<file path="config.mk">
export PLATFORM = asap7
export DESIGN_NAME = lc3_mem_arbiter
export DESIGN_NICKNAME = d
export VERILOG_FILES = /design/src/rtl/lc3_mem_arbiter.sv
export SDC_FILE = /design/constraint.sdc
export NUM_CORES = 1
export LEC_CHECK = 0
export BUFFER_PORTS_ARGS = -buffer_cell BUFx3_ASAP7_75t_R
export CAP_MARGIN = 0
export CORE_UTILIZATION = 35
export CORNER = TC
export CTS_CLUSTER_DIAMETER = 30
export CTS_CLUSTER_SIZE = 14
export DETAILED_ROUTE_END_ITERATION = 12
export PLACE_DENSITY = 0.7
export SYNTH_ARGS = -nofsm -noshare
export SYNTH_HDL_FRONTEND = slang
export SYNTH_SLANG_ARGS = --single-unit
</file>
<file path="constraint.sdc">
# times in ps, capacitances in fF
create_clock -name clk -period 380 [get_ports clk]
set_clock_uncertainty 20 [all_clocks]
set_input_delay 38 -clock clk [delete_from_list [all_inputs] [get_ports clk]]
set_output_delay 38 -clock clk [all_outputs]
set_load 5 [all_outputs]
</file>
<file path="src/rtl/lc3_mem_arbiter.sv">
// Purpose: arbitrates one single-port memory between the LC-3 CPU and a debug/loader port, with a bounded debug lock.
// Latency: winner sampled at edge N drives the memory port in cycle N+1; read data and rvalid follow in cycle N+2.
// Backpressure: requesters hold req/payload until they see gnt; a port's req is ignored on the edge ending its own gnt cycle.
module lc3_mem_arbiter #(
    parameter int unsigned LOCK_MAX = 16
) (
    input  logic        clk,
    input  logic        rst,
    input  logic        cpu_req,
    input  logic        cpu_we,
    input  logic [15:0] cpu_addr,
    input  logic [15:0] cpu_din,
    output logic        cpu_gnt,
    output logic        cpu_rvalid,
    input  logic        dbg_req,
    input  logic        dbg_we,
    input  logic [15:0] dbg_addr,
    input  logic [15:0] dbg_din,
    input  logic        dbg_lock,
    output logic        dbg_gnt,
    output logic        dbg_rvalid,
    output logic [15:0] rdata,
    output logic        mem_en,
    output logic        mem_we,
    output logic [15:0] mem_addr,
    output logic [15:0] mem_din,
    input  logic [15:0] mem_dout
);

    typedef enum logic [1:0] {
        IDLE      = 2'd0,
        ISSUE_CPU = 2'd1,
        ISSUE_DBG = 2'd2,
        LOCKED    = 2'd3
    } state_t;

    localparam logic [7:0] LOCK_LIMIT = 8'(LOCK_MAX);

    state_t     state;
    state_t     state_nxt;
    logic [7:0] lock_cnt;
    logic [7:0] lock_cnt_nxt;
    logic [7:0] lock_cnt_inc;
    logic       last_dbg;       // 1 when the debug port was granted most recently
    logic       lock_expired;   // this edge ends the last cycle the lock may last
    logic       lock_hold;      // lock stays in force through this edge, CPU blocked
    logic       cpu_elig;
    logic       dbg_elig;
    logic       cpu_win;
    logic       dbg_win;

    // Arbitration and next-state: pick at most one winner per edge and track the lock.
    always_comb begin
        state_nxt    = IDLE;
        lock_cnt_nxt = 8'd0;
        lock_cnt_inc = lock_cnt + 8'd1;
        lock_expired = (state == LOCKED) && (lock_cnt_inc >= LOCK_LIMIT);
        lock_hold    = (state == LOCKED) && dbg_lock && !lock_expired;
        cpu_elig     = cpu_req && !cpu_gnt && !lock_hold;
        dbg_elig     = dbg_req && !dbg_gnt;
        // On a timeout exit the CPU takes the turn regardless of the pointer,
        // which also keeps the debug port from re-locking before that grant.
        cpu_win      = cpu_elig && (!dbg_elig || lock_expired || last_dbg);
        dbg_win      = dbg_elig && !cpu_win;

        if (lock_hold) begin
            state_nxt    = LOCKED;
            lock_cnt_nxt = lock_cnt_inc;
        end else if (dbg_win && dbg_lock) begin
            state_nxt    = LOCKED;
            lock_cnt_nxt = 8'd0;
        end else if (dbg_win) begin
            state_nxt = ISSUE_DBG;
        end else if (cpu_win) begin
            state_nxt = ISSUE_CPU;
        end
    end

    // State register, pointer and lock counter.
    always_ff @(posedge clk) begin
        if (rst) begin
            state    <= IDLE;
            lock_cnt <= 8'd0;
            last_dbg <= 1'b1;
        end else begin
            state    <= state_nxt;
            lock_cnt <= lock_cnt_nxt;
            if (cpu_win) begin
                last_dbg <= 1'b0;
            end else if (dbg_win) begin
                last_dbg <= 1'b1;
            end
        end
    end

    // Registered memory port and grant strobes; address/data hold when idle.
    always_ff @(posedge clk) begin
        if (rst) begin
            mem_en   <= 1'b0;
            mem_we   <= 1'b0;
            mem_addr <= 16'd0;
            mem_din  <= 16'd0;
            cpu_gnt  <= 1'b0;
            dbg_gnt  <= 1'b0;
        end else begin
            mem_en  <= cpu_win || dbg_win;
            cpu_gnt <= cpu_win;
            dbg_gnt <= dbg_win;
            mem_we  <= 1'b0;
            if (cpu_win) begin
                mem_we   <= cpu_we;
                mem_addr <= cpu_addr;
                mem_din  <= cpu_din;
            end else if (dbg_win) begin
                mem_we   <= dbg_we;
                mem_addr <= dbg_addr;
                mem_din  <= dbg_din;
            end
        end
    end

    // Read-valid follows the issuing port's read by one cycle; reset drops it.
    always_ff @(posedge clk) begin
        if (rst) begin
            cpu_rvalid <= 1'b0;
            dbg_rvalid <= 1'b0;
        end else begin
            cpu_rvalid <= cpu_gnt && !mem_we;
            dbg_rvalid <= dbg_gnt && !mem_we;
        end
    end

    // Read data is only passed through while a read is returning, else zero.
    assign rdata = (cpu_rvalid || dbg_rvalid) ? mem_dout : 16'd0;

endmodule

</file>
<file path="asap7_excerpts/config.mk">
# Excerpt of asap7/config.mk
# A value set with ?= is a default, which the design's own settings replace.
export DONT_USE_CELLS          = *x1p*_ASAP7* *xp*_ASAP7*
export DONT_USE_CELLS          += SDF* ICG*
export MIN_ROUTING_LAYER       ?= M2
export MIN_CLK_ROUTING_LAYER   ?= M4
export MAX_ROUTING_LAYER       ?= M7
</file>
<file path="asap7_excerpts/tech.lef">
# Excerpt of asap7/lef/asap7_tech_1x_201209.lef
LAYER M2
  TYPE ROUTING ;
  DIRECTION HORIZONTAL ;
  WIDTH 0.018 ;
  PITCH 0.045 0.036 ;
END M2
LAYER M3
  TYPE ROUTING ;
  DIRECTION VERTICAL ;
  PITCH 0.036 ;
  WIDTH 0.018 ;
END M3
LAYER M4
  TYPE ROUTING ;
  DIRECTION HORIZONTAL ;
  PITCH 0.048 ;
  WIDTH 0.024 ;
END M4
LAYER M5
  TYPE ROUTING ;
  DIRECTION VERTICAL ;
  PITCH 0.048 ;
  WIDTH 0.024 ;
END M5
LAYER M6
  TYPE ROUTING ;
  DIRECTION HORIZONTAL ;
  PITCH 0.064 ;
  WIDTH 0.032 ;
END M6
LAYER M7
  TYPE ROUTING ;
  DIRECTION VERTICAL ;
  PITCH 0.064 ;
  WIDTH 0.032 ;
  TYPE ROUTING ;
  DIRECTION VERTICAL ;
END M7
# Excerpt of asap7/lef/asap7sc7p5t_28_R_1x_220121a.lef
SITE asap7sc7p5t
  CLASS CORE ;
  SIZE 0.054 BY 0.270 ;
END asap7sc7p5t
</file>
<file path="asap7_excerpts/setRC.tcl">
# Excerpt of asap7/setRC.tcl
# Resistance in kohm and capacitance in fF, per um of wire. Final timing uses extracted values instead.
set_layer_rc -layer M2 -resistance 4.62311E-02 -capacitance 1.84542E-01
set_layer_rc -layer M3 -resistance 3.63251E-02 -capacitance 1.53955E-01
set_layer_rc -layer M4 -resistance 2.03083E-02 -capacitance 1.89434E-01
set_layer_rc -layer M5 -resistance 1.93005E-02 -capacitance 1.71593E-01
set_layer_rc -layer M6 -resistance 1.18619E-02 -capacitance 1.76146E-01
set_layer_rc -layer M7 -resistance 1.25311E-02 -capacitance 1.47030E-01
set_wire_rc -signal -resistance 3.23151E-02 -capacitance 1.73323E-01
set_wire_rc -clock -resistance 5.13971E-02 -capacitance 1.44549E-01
</file>
<file path="asap7_excerpts/cells.lib">
/* Parts of the Liberty data used for synthesis and timing (excerpt, values as in the source).
   Cells: for some kinds of gate, the type with the most total area after synthesis of run 1. It
   also covers part of the worst setup path after layout of run 1. Some of that path's arcs have
   their delay table, with only the index points near the path's slews and loads. All files have the
   units and conditions of the first. Other cells, attributes and tables are omitted. */
/* asap7/lib/NLDM/asap7sc7p5t_AO_RVT_TT_nldm_211120.lib.gz */
library (asap7sc7p5t_AO_RVT_TT_nldm_211120) {
  delay_model : table_lookup;
  capacitive_load_unit (1,ff);
  leakage_power_unit : "1pW";
  time_unit : "1ps";
  voltage_unit : "1V";
  input_threshold_pct_fall : 50;
  input_threshold_pct_rise : 50;
  nom_temperature : 25;
  nom_voltage : 0.7;
  output_threshold_pct_fall : 50;
  output_threshold_pct_rise : 50;
  slew_lower_threshold_pct_fall : 10;
  slew_lower_threshold_pct_rise : 10;
  slew_upper_threshold_pct_fall : 90;
  slew_upper_threshold_pct_rise : 90;
  operating_conditions (PVT_0P7V_25C) {
    process : 1;
    temperature : 25;
    voltage : 0.7;
  }
  lu_table_template (delay_template_7x7_x1) {
    variable_1 : input_net_transition;
    variable_2 : total_output_net_capacitance;
  }
  cell (AO211x2_ASAP7_75t_R) {
    area : 0.23328;
    leakage_power () {
      value : 187.765;
    }
    pin (Y) {
      direction : output;
      function : "(A1 * A2) + (B) + (C)";
      timing () {
        related_pin : "A2";
        timing_sense : positive_unate;
        timing_type : combinational;
        cell_rise (delay_template_7x7_x1) {
          index_1 ("40, 80");
          index_2 ("1.44, 2.88, 5.76");
          values ( \
            "34.617, 38.5314, 45.1641", \
            "41.835, 45.8505, 52.6106" \
          );
        }
      }
    }
    pin (A1) {
      direction : input;
      capacitance : 0.904652;
    }
    pin (A2) {
      direction : input;
      capacitance : 0.85239;
    }
    pin (B) {
      direction : input;
      capacitance : 0.820134;
    }
    pin (C) {
      direction : input;
      capacitance : 0.859869;
    }
  }
  cell (AOI211x1_ASAP7_75t_R) {
    area : 0.17496;
    pin (Y) {
      direction : output;
      function : "(!A1 * !B * !C) + (!A2 * !B * !C)";
      timing () {
        related_pin : "A2";
        timing_sense : negative_unate;
        timing_type : combinational;
        cell_rise (delay_template_7x7_x1) {
          index_1 ("10, 20, 40");
          index_2 ("0.72, 1.44, 2.88");
          values ( \
            "14.4455, 18.7541, 27.1934", \
            "16.4811, 20.8567, 29.3555", \
            "19.1619, 24.1677, 33.2664" \
          );
        }
      }
    }
    pin (A1) {
      direction : input;
      capacitance : 0.821352;
    }
    pin (A2) {
      direction : input;
      capacitance : 0.905058;
    }
    pin (B) {
      direction : input;
      capacitance : 0.880672;
    }
    pin (C) {
      direction : input;
      capacitance : 0.96419;
    }
  }
}
/* asap7/lib/NLDM/asap7sc7p5t_INVBUF_RVT_TT_nldm_220122.lib.gz */
library (asap7sc7p5t_INVBUF_RVT_TT_nldm_211120) {
  lu_table_template (delay_template_7x7_x1) {
    variable_1 : input_net_transition;
    variable_2 : total_output_net_capacitance;
  }
  cell (BUFx3_ASAP7_75t_R) {
    area : 0.08748;
    pin (Y) {
      direction : output;
      function : "A";
      timing () {
        related_pin : "A";
        timing_sense : positive_unate;
        timing_type : combinational;
        cell_rise (delay_template_7x7_x1) {
          index_1 ("20, 40");
          index_2 ("11.52, 23.04");
          values ( \
            "34.7612, 50.1283", \
            "40.228, 55.5787" \
          );
        }
      }
    }
    pin (A) {
      direction : input;
      capacitance : 0.62959;
    }
  }
}
/* asap7/lib/NLDM/asap7sc7p5t_OA_RVT_TT_nldm_211120.lib.gz */
library (asap7sc7p5t_OA_RVT_TT_nldm_211120) {
  cell (OA211x2_ASAP7_75t_R) {
    area : 0.11664;
    leakage_power () {
      value : 158.446;
    }
    pin (Y) {
      direction : output;
      function : "(A1 * B * C) + (A2 * B * C)";
    }
    pin (A1) {
      direction : input;
      capacitance : 0.488092;
    }
    pin (A2) {
      direction : input;
      capacitance : 0.516908;
    }
    pin (B) {
      direction : input;
      capacitance : 0.393812;
    }
    pin (C) {
      direction : input;
      capacitance : 0.404454;
    }
  }
}
/* asap7/lib/NLDM/asap7sc7p5t_SEQ_RVT_TT_nldm_220123.lib */
library (asap7sc7p5t_SEQ_RVT_TT_nldm_220123) {
  lu_table_template (delay_template_7x7) {
    variable_1 : input_net_transition;
    variable_2 : total_output_net_capacitance;
  }
  cell (DFFHQNx1_ASAP7_75t_R) {
    area : 0.2916;
    leakage_power () {
      value : 229.737;
    }
    pin (QN) {
      direction : output;
      function : "IQN";
      timing () {
        related_pin : "CLK";
        timing_sense : non_unate;
        timing_type : rising_edge;
        cell_fall (delay_template_7x7) {
          index_1 ("20, 40, 80");
          index_2 ("1.44, 2.88, 5.76, 11.52");
          values ( \
            "55.6394, 63.9543, 76.3841, 97.0178", \
            "61.2689, 69.5821, 82.014, 102.663", \
            "69.0054, 77.3232, 89.7627, 110.403" \
          );
        }
      }
    }
    pin (CLK) {
      direction : input;
      capacitance : 0.474736;
    }
    pin (D) {
      direction : input;
      capacitance : 0.558822;
    }
    ff (IQN,IQNN) {
      clocked_on : "CLK";
      next_state : "!D";
    }
  }
}
/* asap7/lib/NLDM/asap7sc7p5t_SIMPLE_RVT_TT_nldm_211120.lib.gz */
library (asap7sc7p5t_SIMPLE_RVT_TT_nldm_211120) {
  lu_table_template (delay_template_7x7_x1) {
    variable_1 : input_net_transition;
    variable_2 : total_output_net_capacitance;
  }
  cell (OR4x1_ASAP7_75t_R) {
    area : 0.10206;
    pin (Y) {
      direction : output;
      function : "(A) + (B) + (C) + (D)";
      timing () {
        related_pin : "B";
        timing_sense : positive_unate;
        timing_type : combinational;
        cell_fall (delay_template_7x7_x1) {
          index_1 ("20, 40");
          index_2 ("0.72, 1.44, 2.88, 5.76");
          values ( \
            "37.5363, 41.6042, 48.1986, 59.2439", \
            "42.1769, 46.2311, 52.866, 63.899" \
          );
        }
      }
    }
    pin (A) {
      direction : input;
      capacitance : 0.596175;
    }
    pin (B) {
      direction : input;
      capacitance : 0.551855;
    }
    pin (C) {
      direction : input;
      capacitance : 0.547777;
    }
    pin (D) {
      direction : input;
      capacitance : 0.567232;
    }
  }
  cell (OR5x1_ASAP7_75t_R) {
    area : 0.11664;
    pin (Y) {
      direction : output;
      function : "(A) + (B) + (C) + (D) + (E)";
      timing () {
        related_pin : "E";
        timing_sense : positive_unate;
        timing_type : combinational;
        cell_fall (delay_template_7x7_x1) {
          index_1 ("20, 40");
          index_2 ("0.72, 1.44, 2.88");
          values ( \
            "48.4148, 52.9409, 60.2208", \
            "51.6454, 56.1852, 63.4548" \
          );
        }
      }
    }
    pin (A) {
      direction : input;
      capacitance : 0.516661;
    }
    pin (B) {
      direction : input;
      capacitance : 0.469667;
    }
    pin (C) {
      direction : input;
      capacitance : 0.468006;
    }
    pin (D) {
      direction : input;
      capacitance : 0.468636;
    }
    pin (E) {
      direction : input;
      capacitance : 0.505944;
    }
  }
}
</file>
==> After elaboration in Yosys (flattened, before gate mapping) <==
Cells that the tools add are included.
W data, S select, Z words.
{ "classes": {"n_mux": 13, "n_bitwise": 1, "add_sub_neg": 1, "magnitude_cmp": 1, "reduce_logical": 24, "eq_ne": 1} }
{ "ops": {"columns": ["op", "n"], "rows": [
  ["$mux W16", 5],
  ["$logic_and A1 B1 Y1", 11],
  ["$add A8 B1 Y8 const B", 1],
  ["$ge A8 B5 Y1 const B", 1],
  ["$logic_not A1 Y1", 7],
  ["$mux W2", 3],
  ["$mux W1", 5],
  ["$logic_or A1 B1 Y1", 4],
  ["$eq A2 B2 Y1 const B", 1],
  ["$reduce_bool A2 Y1", 1],
  ["$reduce_or A2 Y1", 1],
  ["$not A1 Y1", 1]
]} }
{ "totals": {"ff_bits": 49, "input_bits": 87, "word_cells": 52, "out_inout_bits": 54} }

==> Depth between registers and ports, before layout <==
Gate-level depths: netlist of run 1.
{ "depth": {"word_depth": 13, "ltp_mapped": 7, "mapped_depth_nobuf": 5} }

==> Least setup slack after synthesis of run 1 <==
OpenSTA, ideal clock, no wires.
{ "synth_path": {"path_kind": "reg2reg", "startpoint": "register lock_cnt[0]", "endpoint": "register mem_din[10]", "n_path_buf": 1, "slack_ps": 24.8, "path_stages_with_launch": 7, "required_ps": 339.9, "arrival_ps": 315.2, "setup_time_ps": 20.1, "synth_period_minus_slack_ps": 355.2, "cell_sequence": "DFFHQNx1 > OR4x1 > OR5x1 > AO21x2 > AOI211x1 > BUFx6f > AO211x2"} }
{ "synth_between": {"elab_chain_len": 11, "elab_cells_between_ends": 14, "classes_between": "add/sub: 1; order compare: 1; mux: 1; reduce/logical: 11"} }
{ "synth_rtl": {"columns": ["element", "line", "source"], "rows": [
  ["from (decl)", "41", "logic [7:0] lock_cnt;"],
  ["from (signal assigned)", "87", "lock_cnt <= lock_cnt_nxt;"],
  ["$add A8 B1 Y8 (*)", "56", "lock_cnt_inc = lock_cnt + 8'd1;"],
  ["$ge A8 B5 Y1 (*)", "57", "lock_expired = (state == LOCKED) && (lock_cnt_inc >= LOCK_LIMIT);"],
  ["$logic_and A1 B1 Y1 (*)", "57", null],
  ["$logic_not A1 Y1", "58", "lock_hold = (state == LOCKED) && dbg_lock && !lock_expired;"],
  ["$logic_and A1 B1 Y1", "58", null],
  ["$logic_not A1 Y1", "59", "cpu_elig = cpu_req && !cpu_gnt && !lock_hold;"],
  ["$logic_and A1 B1 Y1", "59", null],
  ["$logic_and A1 B1 Y1 (*)", "63", "cpu_win = cpu_elig && (!dbg_elig || lock_expired || last_dbg);"],
  ["$logic_not A1 Y1", "64", "dbg_win = dbg_elig && !cpu_win;"],
  ["$logic_and A1 B1 Y1", "64", null],
  ["$reduce_bool A2 Y1 (no source line)", null, null],
  ["to (signal assigned)", "113", "mem_din <= cpu_din;"],
  ["to (signal assigned)", "117", "mem_din <= dbg_din;"],
  ["to (decl)", "26", "output logic [15:0] mem_din,"]
]} }
Every way passes the cells marked *; elsewhere a longest branch is shown, timed or not.
A chain may end at the register's enable or synchronous reset.

==> Worst setup path in the final report of run 1 <==
{ "layout_path": {"startpoint": "register lock_cnt[1]", "endpoint": "register mem_addr[1]"} }
{ "layout_between": {"elab_chain_len": 11, "elab_cells_between_ends": 14, "classes_between": "add/sub: 1; order compare: 1; mux: 1; reduce/logical: 11"} }
{ "layout_rtl": {"columns": ["element", "line", "source"], "rows": [
  ["$add A8 B1 Y8 (*)", "56", null],
  ["$ge A8 B5 Y1 (*)", "57", null],
  ["$logic_and A1 B1 Y1 (*)", "57", null],
  ["$logic_not A1 Y1", "58", null],
  ["$logic_and A1 B1 Y1", "58", null],
  ["$logic_not A1 Y1", "59", null],
  ["$logic_and A1 B1 Y1", "59", null],
  ["$logic_and A1 B1 Y1 (*)", "63", null],
  ["$logic_not A1 Y1", "64", null],
  ["$logic_and A1 B1 Y1", "64", null],
  ["$reduce_bool A2 Y1 (no source line)", null, null],
  ["to (signal assigned)", "112", "mem_addr <= cpu_addr;"],
  ["to (signal assigned)", "116", "mem_addr <= dbg_addr;"],
  ["to (decl)", "25", "output logic [15:0] mem_addr,"]
]} }
Marks and branches as above.

==> The excerpt's cells in the synthesized netlist of run 1 <==
{ "synth_cells_by_type": {"columns": ["cell_type", "n", "area_um2"], "rows": [
  ["DFFHQNx1", 49, 14.288],
  ["AO211x2", 32, 7.465],
  ["OA211x2", 33, 3.849],
  ["AOI211x1", 1, 0.175],
  ["BUFx3", 2, 0.175],
  ["OR5x1", 1, 0.117],
  ["OR4x1", 1, 0.102],
  ["other types (20)", 154, 12.758],
  ["all cells", 273, 38.929]
]} }

==> Slew, load and delay along the final worst setup path of run 1 <==
With extracted wires. A load is pins plus wire; the timer also models wire resistance, so a delay can differ from the table's value at that load.
{ "layout_path_start": {"path_kind": "reg2reg", "launch_clk_at_ps": 55.9} }
{ "layout_arcs": {"columns": ["cell_type", "arc", "edge_in_out", "wire_delay_in_ps", "input_transition_ps", "fanout", "output_load_fF", "arc_delay_ps"], "rows": [
  ["DFFHQNx1", "CLK to QN", "rise to fall", 0.0, 43.0, 4, 3.34, 72.1],
  ["OR4x1", "B to Y", "fall to fall", 0.1, 38.6, 3, 2.50, 50.6],
  ["OR5x1", "E to Y", "fall to fall", 0.4, 27.3, 3, 2.51, 59.4],
  ["AO21x2", "A2 to Y", "fall to fall", 0.1, 29.6, 5, 4.93, 38.2],
  ["AOI211x1", "A2 to Y", "fall to rise", 0.3, 24.0, 2, 1.34, 20.9],
  ["BUFx3", "A to Y", "rise to rise", 0.0, 32.3, 19, 19.34, 44.7],
  ["AO211x2", "A2 to Y", "rise to rise", 7.6, 70.0, 1, 0.77, 38.2]
]} }
{ "layout_path_end": {"arrival_ps": 388.6, "required_ps": 407.5, "slack_ps": 18.8} }

==> impl_metrics.yaml, run 1 <==
place:
  portBuffers: 140
  hpwl_um: 756.1
  pre_cts_ws_ps: 23.80
  gp_congestion: 0.5238
detailed_routing:
  drt_iter0_drc: 83
  drc_errors: 0
  dr.pass1.iters: 3
  vias: 3469
  routed_via_density: 6.484
  postRouteAntennaNets: 0
  wl_per_cell_um: 1.920
  wl_mm: 1.027
layout:
  regArea_um2: 14.29
  fin_nets: 545
  syn2layout_area_growth_pct: 45.43
  n_fill_cell: 528
  multi_input_area_um2: 20.40
  drive_above_1_share_pct: 66.23
  antenna_cells: 0
timing:
  post-route-worst-setup-slack_ps: 18.81
  final_hold_viol_count: 0
  post-route-min-period_ps: 361.2
  min_period_over_period_pct: 95.05
  fmax_ghz: 2.769
  rsz0062_at_grt: "no"
  tns_ps: 0
  finalSetupViolCount: 0
  slew_headroom_pct: 35.27
  drv_slew: 0
  tightest_slew_ps: 207.1
global_route:
  grt_max_degree: 70
  grtUsageTotal_pct: 7.790
  overflow: 0
  grt_pass1_wl_mm: 1.637
  grt_pass1_vias: 3449
run_status:
  status: "completed"
worst_setup_path:
  cp-start-kind: "flop"
  end_kind: "flop"
  path_cells: "OR4x1 -> OR5x1 -> AO21x2 -> AOI211x1 -> BUFx3 -> AO211x2"
  crit_path_top_delay_cell: "DFFHQNx1"
  max_stage_delay_ps: 72
  r2r_slack_ps: 19
  cp_max_fo: 19
  cp.arrival_ps: 389
  required_ps: 407
  path_class: "reg -> reg"
  worst_r2r_endpoint: "mem_addr[1]$_SDFFE_PP0P_"
  reg2reg_depth: 6
  r2r-start: "lock_cnt[1]$_SDFF_PP0_"
synth:
  syn_inst: 273
  ys_seq_area_share_pct: 36.70
  syn-cell-area_um2: 38.93
  synth.yosys.warnings: 1
  synth.distinct_cells: 27
  avgSynthCellArea_um2: 0.1426
  ys_ff_latch: 49
die:
  die-height_um: 12.55
  rows: 38
  die_x_um: 12.55
  core_area_um2: 107.5
  dieArea_um2: 157.4
  io_pins: 141
  start_util_pct: 36.22
clock_network:
  clock_latency_ps: 57
  cts_buffer_depth: 2
  numCtsBuffers: 5
  cts_tree: "built"
  htreeDepth: 2
  path_clk_slew_ps: 46
  cts_setup_buffers: 0
  clock-sinks: 49
  root_buffer: "BUFx2"
power:
  seq_power_share_pct: 46.0
  leakage_nw: 52.27
  p_int_mw: 0.2544
  switching_share_pct: 31.85
  p_switching_mw: 0.1189
  power.density_nw_per_um2: 6595
  ir_drop_v: 0.002030
  p_comb_share_pct: 35.0
  pwr-share-clk_pct: 19.0
hold_path:
  holdPathEnd: "mem_addr[6]$_SDFFE_PP0P_"
  holdCritStartpoint: "cpu_addr[6]"
  hold_depth: 3
  hp-class: "in -> reg"
flow_run:
  max-cap-violations: 0
==> power by group through the flow <==
stage	clock, mW	sequential, mW	combinational [mW]
after global routing	0.0755	0.172	0.136
after detailed placement	0	0.178	0.121
after CTS	0.0715	0.172	0.128
final	0.0710	0.172	0.131
after floorplan	0	0.178	0.0784
after global placement	0	0.178	0.121
==> cell families (layout without fill, tap and decap cells) <==
group                  after synthesis  after routing  synth area share, %
AND/OR/NAND/NOR                     76             76                19.93
AO/OA/AOI/OAI                       75             75                32.06
buffers and inverters               71            254                10.79
flip-flops                          49             49                36.70
other                                1              4               0.1124
XOR/XNOR                             1              1               0.4120
==> worst max-delay path by stage <==
stage / to / cells after the start / startpoint / slack [ps]
after floorplan: mem_din[10]$_SDFFE_PP0P_ / 6 / lock_cnt[0]$_SDFF_PP0_ / 25
after global placement: mem_addr[6]$_SDFFE_PP0P_ / 6 / lock_cnt[1]$_SDFF_PP0_ / 28
after detailed placement: mem_addr[8]$_SDFFE_PP0P_ / 6 / lock_cnt[1]$_SDFF_PP0_ / 24
after CTS: mem_addr[8]$_SDFFE_PP0P_ / 6 / lock_cnt[1]$_SDFF_PP0_ / 22
after global routing: mem_din[14]$_SDFFE_PP0P_ / 6 / lock_cnt[1]$_SDFF_PP0_ / 11
final: mem_addr[1]$_SDFFE_PP0P_ / 6 / lock_cnt[1]$_SDFF_PP0_ / 19
==> cell type report <==
| class | count | share of cell area [%] |
|---|---|---|
| repair buffers | 204 | 30.13 |
| flip-flops and latches | 49 | 25.24 |
| inverters | 42 | 3.271 |
| clock buffers | 7 | 0.9786 |
| multi-input cells | 152 | 36.03 |
| well taps | 76 | 3.915 |
| tie cells | 4 | 0.3090 |
| clock inverters | 1 | 0.1288 |
==> per-stage QoR <==
stage	power (mW)	cell area (µm²)	hold slack, ps	util [%]	instances
2_1_floorplan	0.2564	39.06	34.18	-	276
3_3_place_gp	0.2990	52.05	35.94	48.43	473
3_5_place_dp	0.2997	52.05	37.92	48.43	473
4_1_cts	0.3712	55.30	1.262	51.45	517
5_1_grt	0.3838	56.61	0.06944	52.67	535
6_report	0.3733	56.61	2.021	52.67	535
==> layout by cell type (no fill, tap or decap) <==
cell type  count
AND2x2        20
AND3x1         6
AND4x1         2
AND4x2         1
AND5x1        32
AO211x2       32
AO21x1         1
AO21x2         1
AO221x1        1
AOI211x1       1
AOI21x1        2
BUFx2         60
BUFx3        150
BUFx4f         1
DFFHQNx1      49
INVx1         41
INVx2          1
INVx3          1
NAND2x1        6
NAND3x1        1
NOR2x1         4
OA211x2       33
OA21x2         3
OAI21x1        1
OR3x1          2
OR4x1          1
OR5x1          1
TIELOx1        4
XOR2x2         1
==> worst max-delay path: cells and delay by family (launching register included) <==
family                 cells  cell delay (ps)
AND/OR/NAND/NOR            2              110
buffers and inverters      1               45
flip-flops                 1               72
AO/OA/AOI/OAI              3               97
==> sequential cells by signal, summed over array words and instances, names as in the netlist <==
name        flops
lock_cnt        8
dbg_gnt         1
last_dbg        1
mem_we          1
mem_din        16
mem_addr       16
mem_en          1
dbg_rvalid      1
cpu_rvalid      1
state           2
cpu_gnt         1
==> metal layers <==
layer,vias to the layer above,track usage (%),wire (µm)
M7,-,0,0
M6,0,0,0
M5,0,3.326,64
M4,73,2.974,94
M3,241,14.66,471
M2,1784,17.22,397
M1,1371,-,-
==> cells in the mapped netlist <==
library cell	n	area (µm²)
OR3x1	2	0.1750
OR5x1	1	0.1166
AOI21x1	2	0.2333
NAND3x1	1	0.1604
BUFx6f	3	0.4374
AND3x1	6	0.5249
AND4x2	1	0.1166
BUFx2	24	1.750
BUFx3	2	0.1750
OR4x1	1	0.1021
OAI21x1	1	0.1166
AO211x2	32	7.465
AO21x1	1	0.08748
OA211x2	33	3.849
AO221x1	1	0.1458
OA21x2	3	0.3062
AND5x1	32	3.732
AND2x2	20	1.750
NAND2x1	6	0.5249
AO21x2	1	0.1021
INVx1	42	1.837
DFFHQNx1	49	14.29
AOI211x1	1	0.1750
XOR2x2	1	0.1604
NOR2x1	4	0.3499
TIELOx1	1	0.04374
AND4x1	2	0.2041
==> repair_timing <==
item / 4_1_cts / 5_1_grt
hold endpoints to repair: 40 / 18
hold buffers: 36 / 18
resized for setup: 0 / 0
Note: power is estimated with default switching activity, not from simulation.
==> run 2, diff against run 1 <==
--- a/config.mk
+++ b/config.mk
@@ -9,6 +9,7 @@
 export CAP_MARGIN = 0
 export CORE_UTILIZATION = 35
 export CORNER = TC
+export CTS_BUF_LIST = BUFx2_ASAP7_75t_R BUFx4_ASAP7_75t_R BUFx8_ASAP7_75t_R
 export CTS_CLUSTER_DIAMETER = 30
 export CTS_CLUSTER_SIZE = 14
 export DETAILED_ROUTE_END_ITERATION = 12
==> run 2 against run 1 <==
  * Setup slack better by 0.46 ps
  * Sequential share of layout area about the same
  * Hold slack gained 0.20 ps
  * Critical path type unchanged
==> impl_metrics.yaml, run 2 (synthesis gave the netlist of run 1 again) <==
worst_setup_path:
  worst_r2r_endpoint: "mem_din[14]$_SDFFE_PP0P_"
  critPathLaunch: "lock_cnt[1]$_SDFF_PP0_"
  cp_max_fo: 19
  required_ps: 407
  cp-start-kind: "flop"
  setup.worst_path.end: "mem_din[14]$_SDFFE_PP0P_"
  end_kind: "flop"
  reg2reg_depth: 6
  path_class: "reg -> reg"
  r2r-start: "lock_cnt[1]$_SDFF_PP0_"
  r2r_slack_ps: 19
  cp.arrival_ps: 388
global_route:
  grt_pass1_vias: 3447
  grt_busiest_layer: "M2"
  grtUsagem3_pct: 14.60
  grtUsagem4_pct: 2.974
  grt_max_degree: 70
  grtUsageTotal_pct: 7.760
  overflow: 0
  use_m2_pct: 17.19
  grt_pass1_wl_mm: 1.636
die:
  rows: 38
  die-height_um: 12.55
  start_util_pct: 36.22
  dieArea_um2: 157.4
  die_x_um: 12.55
  io_pins: 141
  core_area_um2: 107.5
clock_network:
  cts_resized: 0
  clock-sinks: 49
  cts_buffer_depth: 2
  cts_tree: "built"
  root_buffer: "BUFx2"
  htreeDepth: 2
  clock_latency_ps: 57
  path_clk_slew_ps: 46
  numCtsBuffers: 5
layout:
  drive_above_1_share_pct: 66.16
  final_area_um2: 56.60
  syn2layout_area_growth_pct: 45.39
  final_common_cell: "BUFx3"
  final_cell_mix: "150 x BUFx3, 59 x BUFx2, 49 x DFFHQNx1"
  finalCoreUtilization_pct: 52.66
  reg.largest.list: "mem_addr x16, mem_din x16, lock_cnt x8"
  final_cells: 534
  fin_nets: 544
  antenna_cells: 0
  n_fill_cell: 532
hold_path:
  holdCritStartpoint: "cpu_addr[6]"
  hp-class: "in -> reg"
timing:
  rsz0062_at_grt: "no"
  whs_ps: 2.218
  final_hold_viol_count: 0
  drv_slew: 0
  post-route-min-period_ps: 360.7
  tns_ps: 0
  min_period_over_period_pct: 94.93
  slew_headroom_pct: 34.02
  tightest_slew_ps: 211.1
  fmax_ghz: 2.772
  post-route-worst-setup-slack_ps: 19.26
  finalSetupViolCount: 0
place:
  pre_cts_ws_ps: 23.80
  gp_congestion: 0.5238
  placed_area_um2: 52.05
  place_inst: 473
  hpwl_um: 756.1
  portBuffers: 140
detailed_routing:
  routed_via_density: 6.419
  wl_per_cell_um: 1.912
  drt_iter0_drc: 57
  vias: 3428
  postRouteAntennaNets: 0
  dr.pass1.iters: 4
  wl_mm: 1.021
  drc_errors: 0
power:
  seq_power_share_pct: 45.5
  p_comb_share_pct: 34.6
  leakage_nw: 52.30
  ir_drop_v: 0.002019
  switching_share_pct: 31.46
  p_switching_mw: 0.1186
  power_mw: 0.3770
  p_int_mw: 0.2583
  power.density_nw_per_um2: 6660
  pwr-share-clk_pct: 19.9
flow_run:
  max-cap-violations: 0
run_status:
  status: "completed"
[run 2: cell types whose count changed in the layout (fill, tap and decap cells not counted)]
| cell | before | now |
|---|---|---|
| BUFx2 | 60 | 59 |
| BUFx4f | 1 | 0 |
| BUFx8 | 0 | 1 |
[run 2: how the worst min path moves through the flow]
stage	to	slack, ps	cells past startpoint
floorplan	last_dbg$_SDFFE_PP1P_	34	1
global placement	last_dbg$_SDFFE_PP1P_	36	1
detailed placement	last_dbg$_SDFFE_PP1P_	38	1
CTS	mem_din[1]$_SDFFE_PP0P_	1	3
global route	mem_din[4]$_SDFFE_PP0P_	0.08	3
finish	mem_addr[6]$_SDFFE_PP0P_	2	3
[run 2: routing by layer]
layer  share of wire [%]  routed length (µm)
M5                   6.1                  62
M6                     0                   0
M7                     0                   0
M3                    46                 470
M4                    10                 105
M2                    38                 383
[run 2: what timing repair did]
action,4_1_cts,5_1_grt
hold endpoints to repair,39,17
setup buffers,0,0
hold buffers,36,17
[run 2: final cells by class]
| class | count | area (µm²) | share of cell area [%] |
|---|---|---|---|
| tap | 76 | 2.216 | 3.916 |
| clock inverter | 1 | 0.07290 | 0.1288 |
| clock buffer | 7 | 0.6124 | 1.082 |
| multi-input combinational | 152 | 20.40 | 36.04 |
| sequential | 49 | 14.29 | 25.24 |
| inverter | 42 | 1.852 | 3.272 |
| tie | 4 | 0.1750 | 0.3091 |
| timing repair buffer | 203 | 16.99 | 30.01 |
[run 2: power by group through the flow]
stage | logic, mW | clock network, mW | registers, mW
2_1_floorplan | 0.0784 | 0 | 0.178
3_3_place_gp | 0.121 | 0 | 0.178
3_5_place_dp | 0.121 | 0 | 0.178
4_1_cts | 0.128 | 0.0754 | 0.172
5_1_grt | 0.136 | 0.0794 | 0.172
6_report | 0.131 | 0.0748 | 0.172
[run 2: critical path, stage by stage (launching register included)]
cell and delay (ps):
DFFHQNx1 72, OR4x1 51, OR5x1 59, AO21x2 38
AOI211x1 21, BUFx3 45, AO211x2 38
==> run 3, diff against run 2 <==
--- a/config.mk
+++ b/config.mk
@@ -7,13 +7,14 @@
 export LEC_CHECK = 0
 export BUFFER_PORTS_ARGS = -buffer_cell BUFx3_ASAP7_75t_R
 export CAP_MARGIN = 0
-export CORE_UTILIZATION = 35
+export CORE_UTILIZATION = 50
 export CORNER = TC
 export CTS_BUF_LIST = BUFx2_ASAP7_75t_R BUFx4_ASAP7_75t_R BUFx8_ASAP7_75t_R
 export CTS_CLUSTER_DIAMETER = 30
 export CTS_CLUSTER_SIZE = 14
 export DETAILED_ROUTE_END_ITERATION = 12
-export PLACE_DENSITY = 0.7
+export GPL_TIMING_DRIVEN = 1
+export PLACE_DENSITY = 0.91
 export SYNTH_ARGS = -nofsm -noshare
 export SYNTH_HDL_FRONTEND = slang
 export SYNTH_SLANG_ARGS = --single-unit
==> run 3 against run 2 <==
  * Critical endpoint is now mem_din[13]$_SDFFE_PP0P_
  * Hold slack improved by 0.20 ps
  * Non-clock buffer count rose by 11
  * Critical path depth rose by 1
  * Largest power group unchanged
  * Design area rose by 0.77%
  * Register-to-register slack got worse by 9.8 ps
  * Fmax fell by 2.6%
  * Combinational power rose by 3%
  * Highest routed layer unchanged
  * Cell count fell by 0.19%
==> impl_metrics.yaml, run 3 (synthesis gave the netlist of run 1 again) <==
power:
  seq_power_share_pct: 45.7
  switching_share_pct: 32.87
  p_int_mw: 0.2526
  p_switching_mw: 0.1237
  leakage_nw: 53.45
  pwr-share-clk_pct: 18.6
  ir_drop_v: 0.002238
  power_mw: 0.3764
  power.density_nw_per_um2: 6598
  p_comb_share_pct: 35.8
global_route:
  grt_pass1_vias: 3498
  grtUsageTotal_pct: 10.81
  grt_pass1_wl_mm: 1.581
  grt_max_degree: 70
  overflow: 0
layout:
  regArea_um2: 14.29
  drive_above_1_share_pct: 66.95
  final_cell_mix: "150 x BUFx3, 68 x BUFx2, 49 x DFFHQNx1"
  final_common_cell: "BUFx3"
  fin_nets: 555
  syn2layout_area_growth_pct: 46.52
  reg.largest.list: "mem_addr x16, mem_din x16, lock_cnt x8"
  multi_input_area_um2: 20.40
  antenna_cells: 0
  n_fill_cell: 304
clock_network:
  clock_latency_ps: 57
  cts_buffer_depth: 2
  htreeDepth: 2
  path_clk_slew_ps: 46
  cts_tree: "built"
  numCtsBuffers: 5
  clock-sinks: 49
  root_buffer: "BUFx2"
die:
  die_x_um: 10.82
  die-height_um: 10.82
  dieArea_um2: 117.1
  io_pins: 141
  rows: 32
  core_area_um2: 75.58
  start_util_pct: 51.50
timing:
  post-route-min-period_ps: 370.5
  min_period_over_period_pct: 97.51
  slew_headroom_pct: 33.74
  final_hold_viol_count: 0
  fmax_ghz: 2.699
  finalSetupViolCount: 0
  tns_ps: 0
  whs_ps: 2.421
  rsz0062_at_grt: "no"
  tightest_slew_ps: 212.0
  drv_slew: 0
detailed_routing:
  wl_mm: 1.067
  m3_length_um: 516
  drt_iter0_drc: 75
  routed_via_density: 6.672
  dr.pass1.iters: 4
  drc_errors: 0
  postRouteAntennaNets: 0
  wl_m4_um: 131
  vias: 3556
  drt-m2-wl_um: 327
  topRoutingLayerUsed: "M5"
  wl_per_cell_um: 2.002
run_status:
  status: "completed"
worst_setup_path:
  required_ps: 409
  path_class: "reg -> reg"
  r2r-start: "lock_cnt[1]$_SDFF_PP0_"
  critPathLaunch: "lock_cnt[1]$_SDFF_PP0_"
  cp.arrival_ps: 399
  cp-start-kind: "flop"
  crit_path_top_delay_cell: "DFFHQNx1"
  r2r_slack_ps: 9
  end_kind: "flop"
  cp_max_fo: 19
  path_cells: "OR4x1 -> OR5x1 -> AO21x2 -> AOI211x1 -> BUFx5 -> AO211x2 -> BUFx2"
  max_stage_delay_ps: 72
place:
  portBuffers: 140
  gp_congestion: 0.5438
  hpwl_um: 762
hold_path:
  hp-class: "in -> reg"
  holdCritStartpoint: "cpu_din[3]"
flow_run:
  max-cap-violations: 0
==> run 3: cell count changes in the layout (fill, tap and decap cells not counted), sizes merged <==
cell,change
BUF,+9
INV,+2
==> run 3: what timing repair did <==
| item | in CTS | in global routing |
|---|---|---|
| hold endpoints to repair | 40 | 17 |
| setup buffers | 0 | 1 |
| resized for setup | 0 | 2 |
| hold buffers | 46 | 17 |
| endpoints found under the setup margin | 0 | 10 |
==> run 3: final timing paths <==
kind                                            endpoint  depth (start not counted)
worst min register to register     last_dbg$_SDFFE_PP1P_                          1
worst min-delay path             mem_din[3]$_SDFFE_PP0P_                          3
worst max register to register  mem_din[13]$_SDFFE_PP0P_                          7
worst max-delay path            mem_din[13]$_SDFFE_PP0P_                          7
==> run 3: routing by layer <==
layer / global-route usage, % / vias to the layer above
M4: 4.456 / 99
M6: 0 / 0
M1: - / 1391
M3: 22.49 / 308
M5: 5.111 / 0
M7: 0 / -
M2: 20.56 / 1758
==> run 3: metrics by stage <==
stage / setup WS [ps] / instance area (µm²) / std cells / utilization [%]
3_3_place_gp: 31.30 / 51.70 / 461 / 68.40
6_report: 9.473 / 57.04 / 533 / 75.46
4_1_cts: 6.212 / 55.68 / 515 / 73.67
2_1_floorplan: 24.79 / 39.06 / 276 / -
5_1_grt: 0.1220 / 57.04 / 533 / 75.46
3_5_place_dp: 24.99 / 51.70 / 461 / 68.40
==> run 3: power by group through the flow <==
stage,combinational (mW),clock (mW),sequential [mW]
final,0.135,0.0699,0.172
after global routing,0.139,0.0741,0.172
after CTS,0.131,0.0703,0.172
after detailed placement,0.121,0,0.179
after global placement,0.119,0,0.178
after floorplan,0.0784,0,0.178
==> run 3: cell type report <==
cell class,count,area share [%]
Timing Repair Buffer,214,31.26
Sequential cell,49,25.05
Inverter,42,3.246
Tap cell,64,3.272
Tie cell,4,0.3067
Clock inverter,3,0.4601
Multi-Input combinational cell,152,35.76
Clock buffer,5,0.6391
==> run 3: critical path, delay by kind of cell (launching register included) <==
kind	cells	cell delay [ps]
AO/OA/AOI/OAI	3	93
flip-flops	1	71
AND/OR/NAND/NOR	2	109
buffers and inverters	2	58
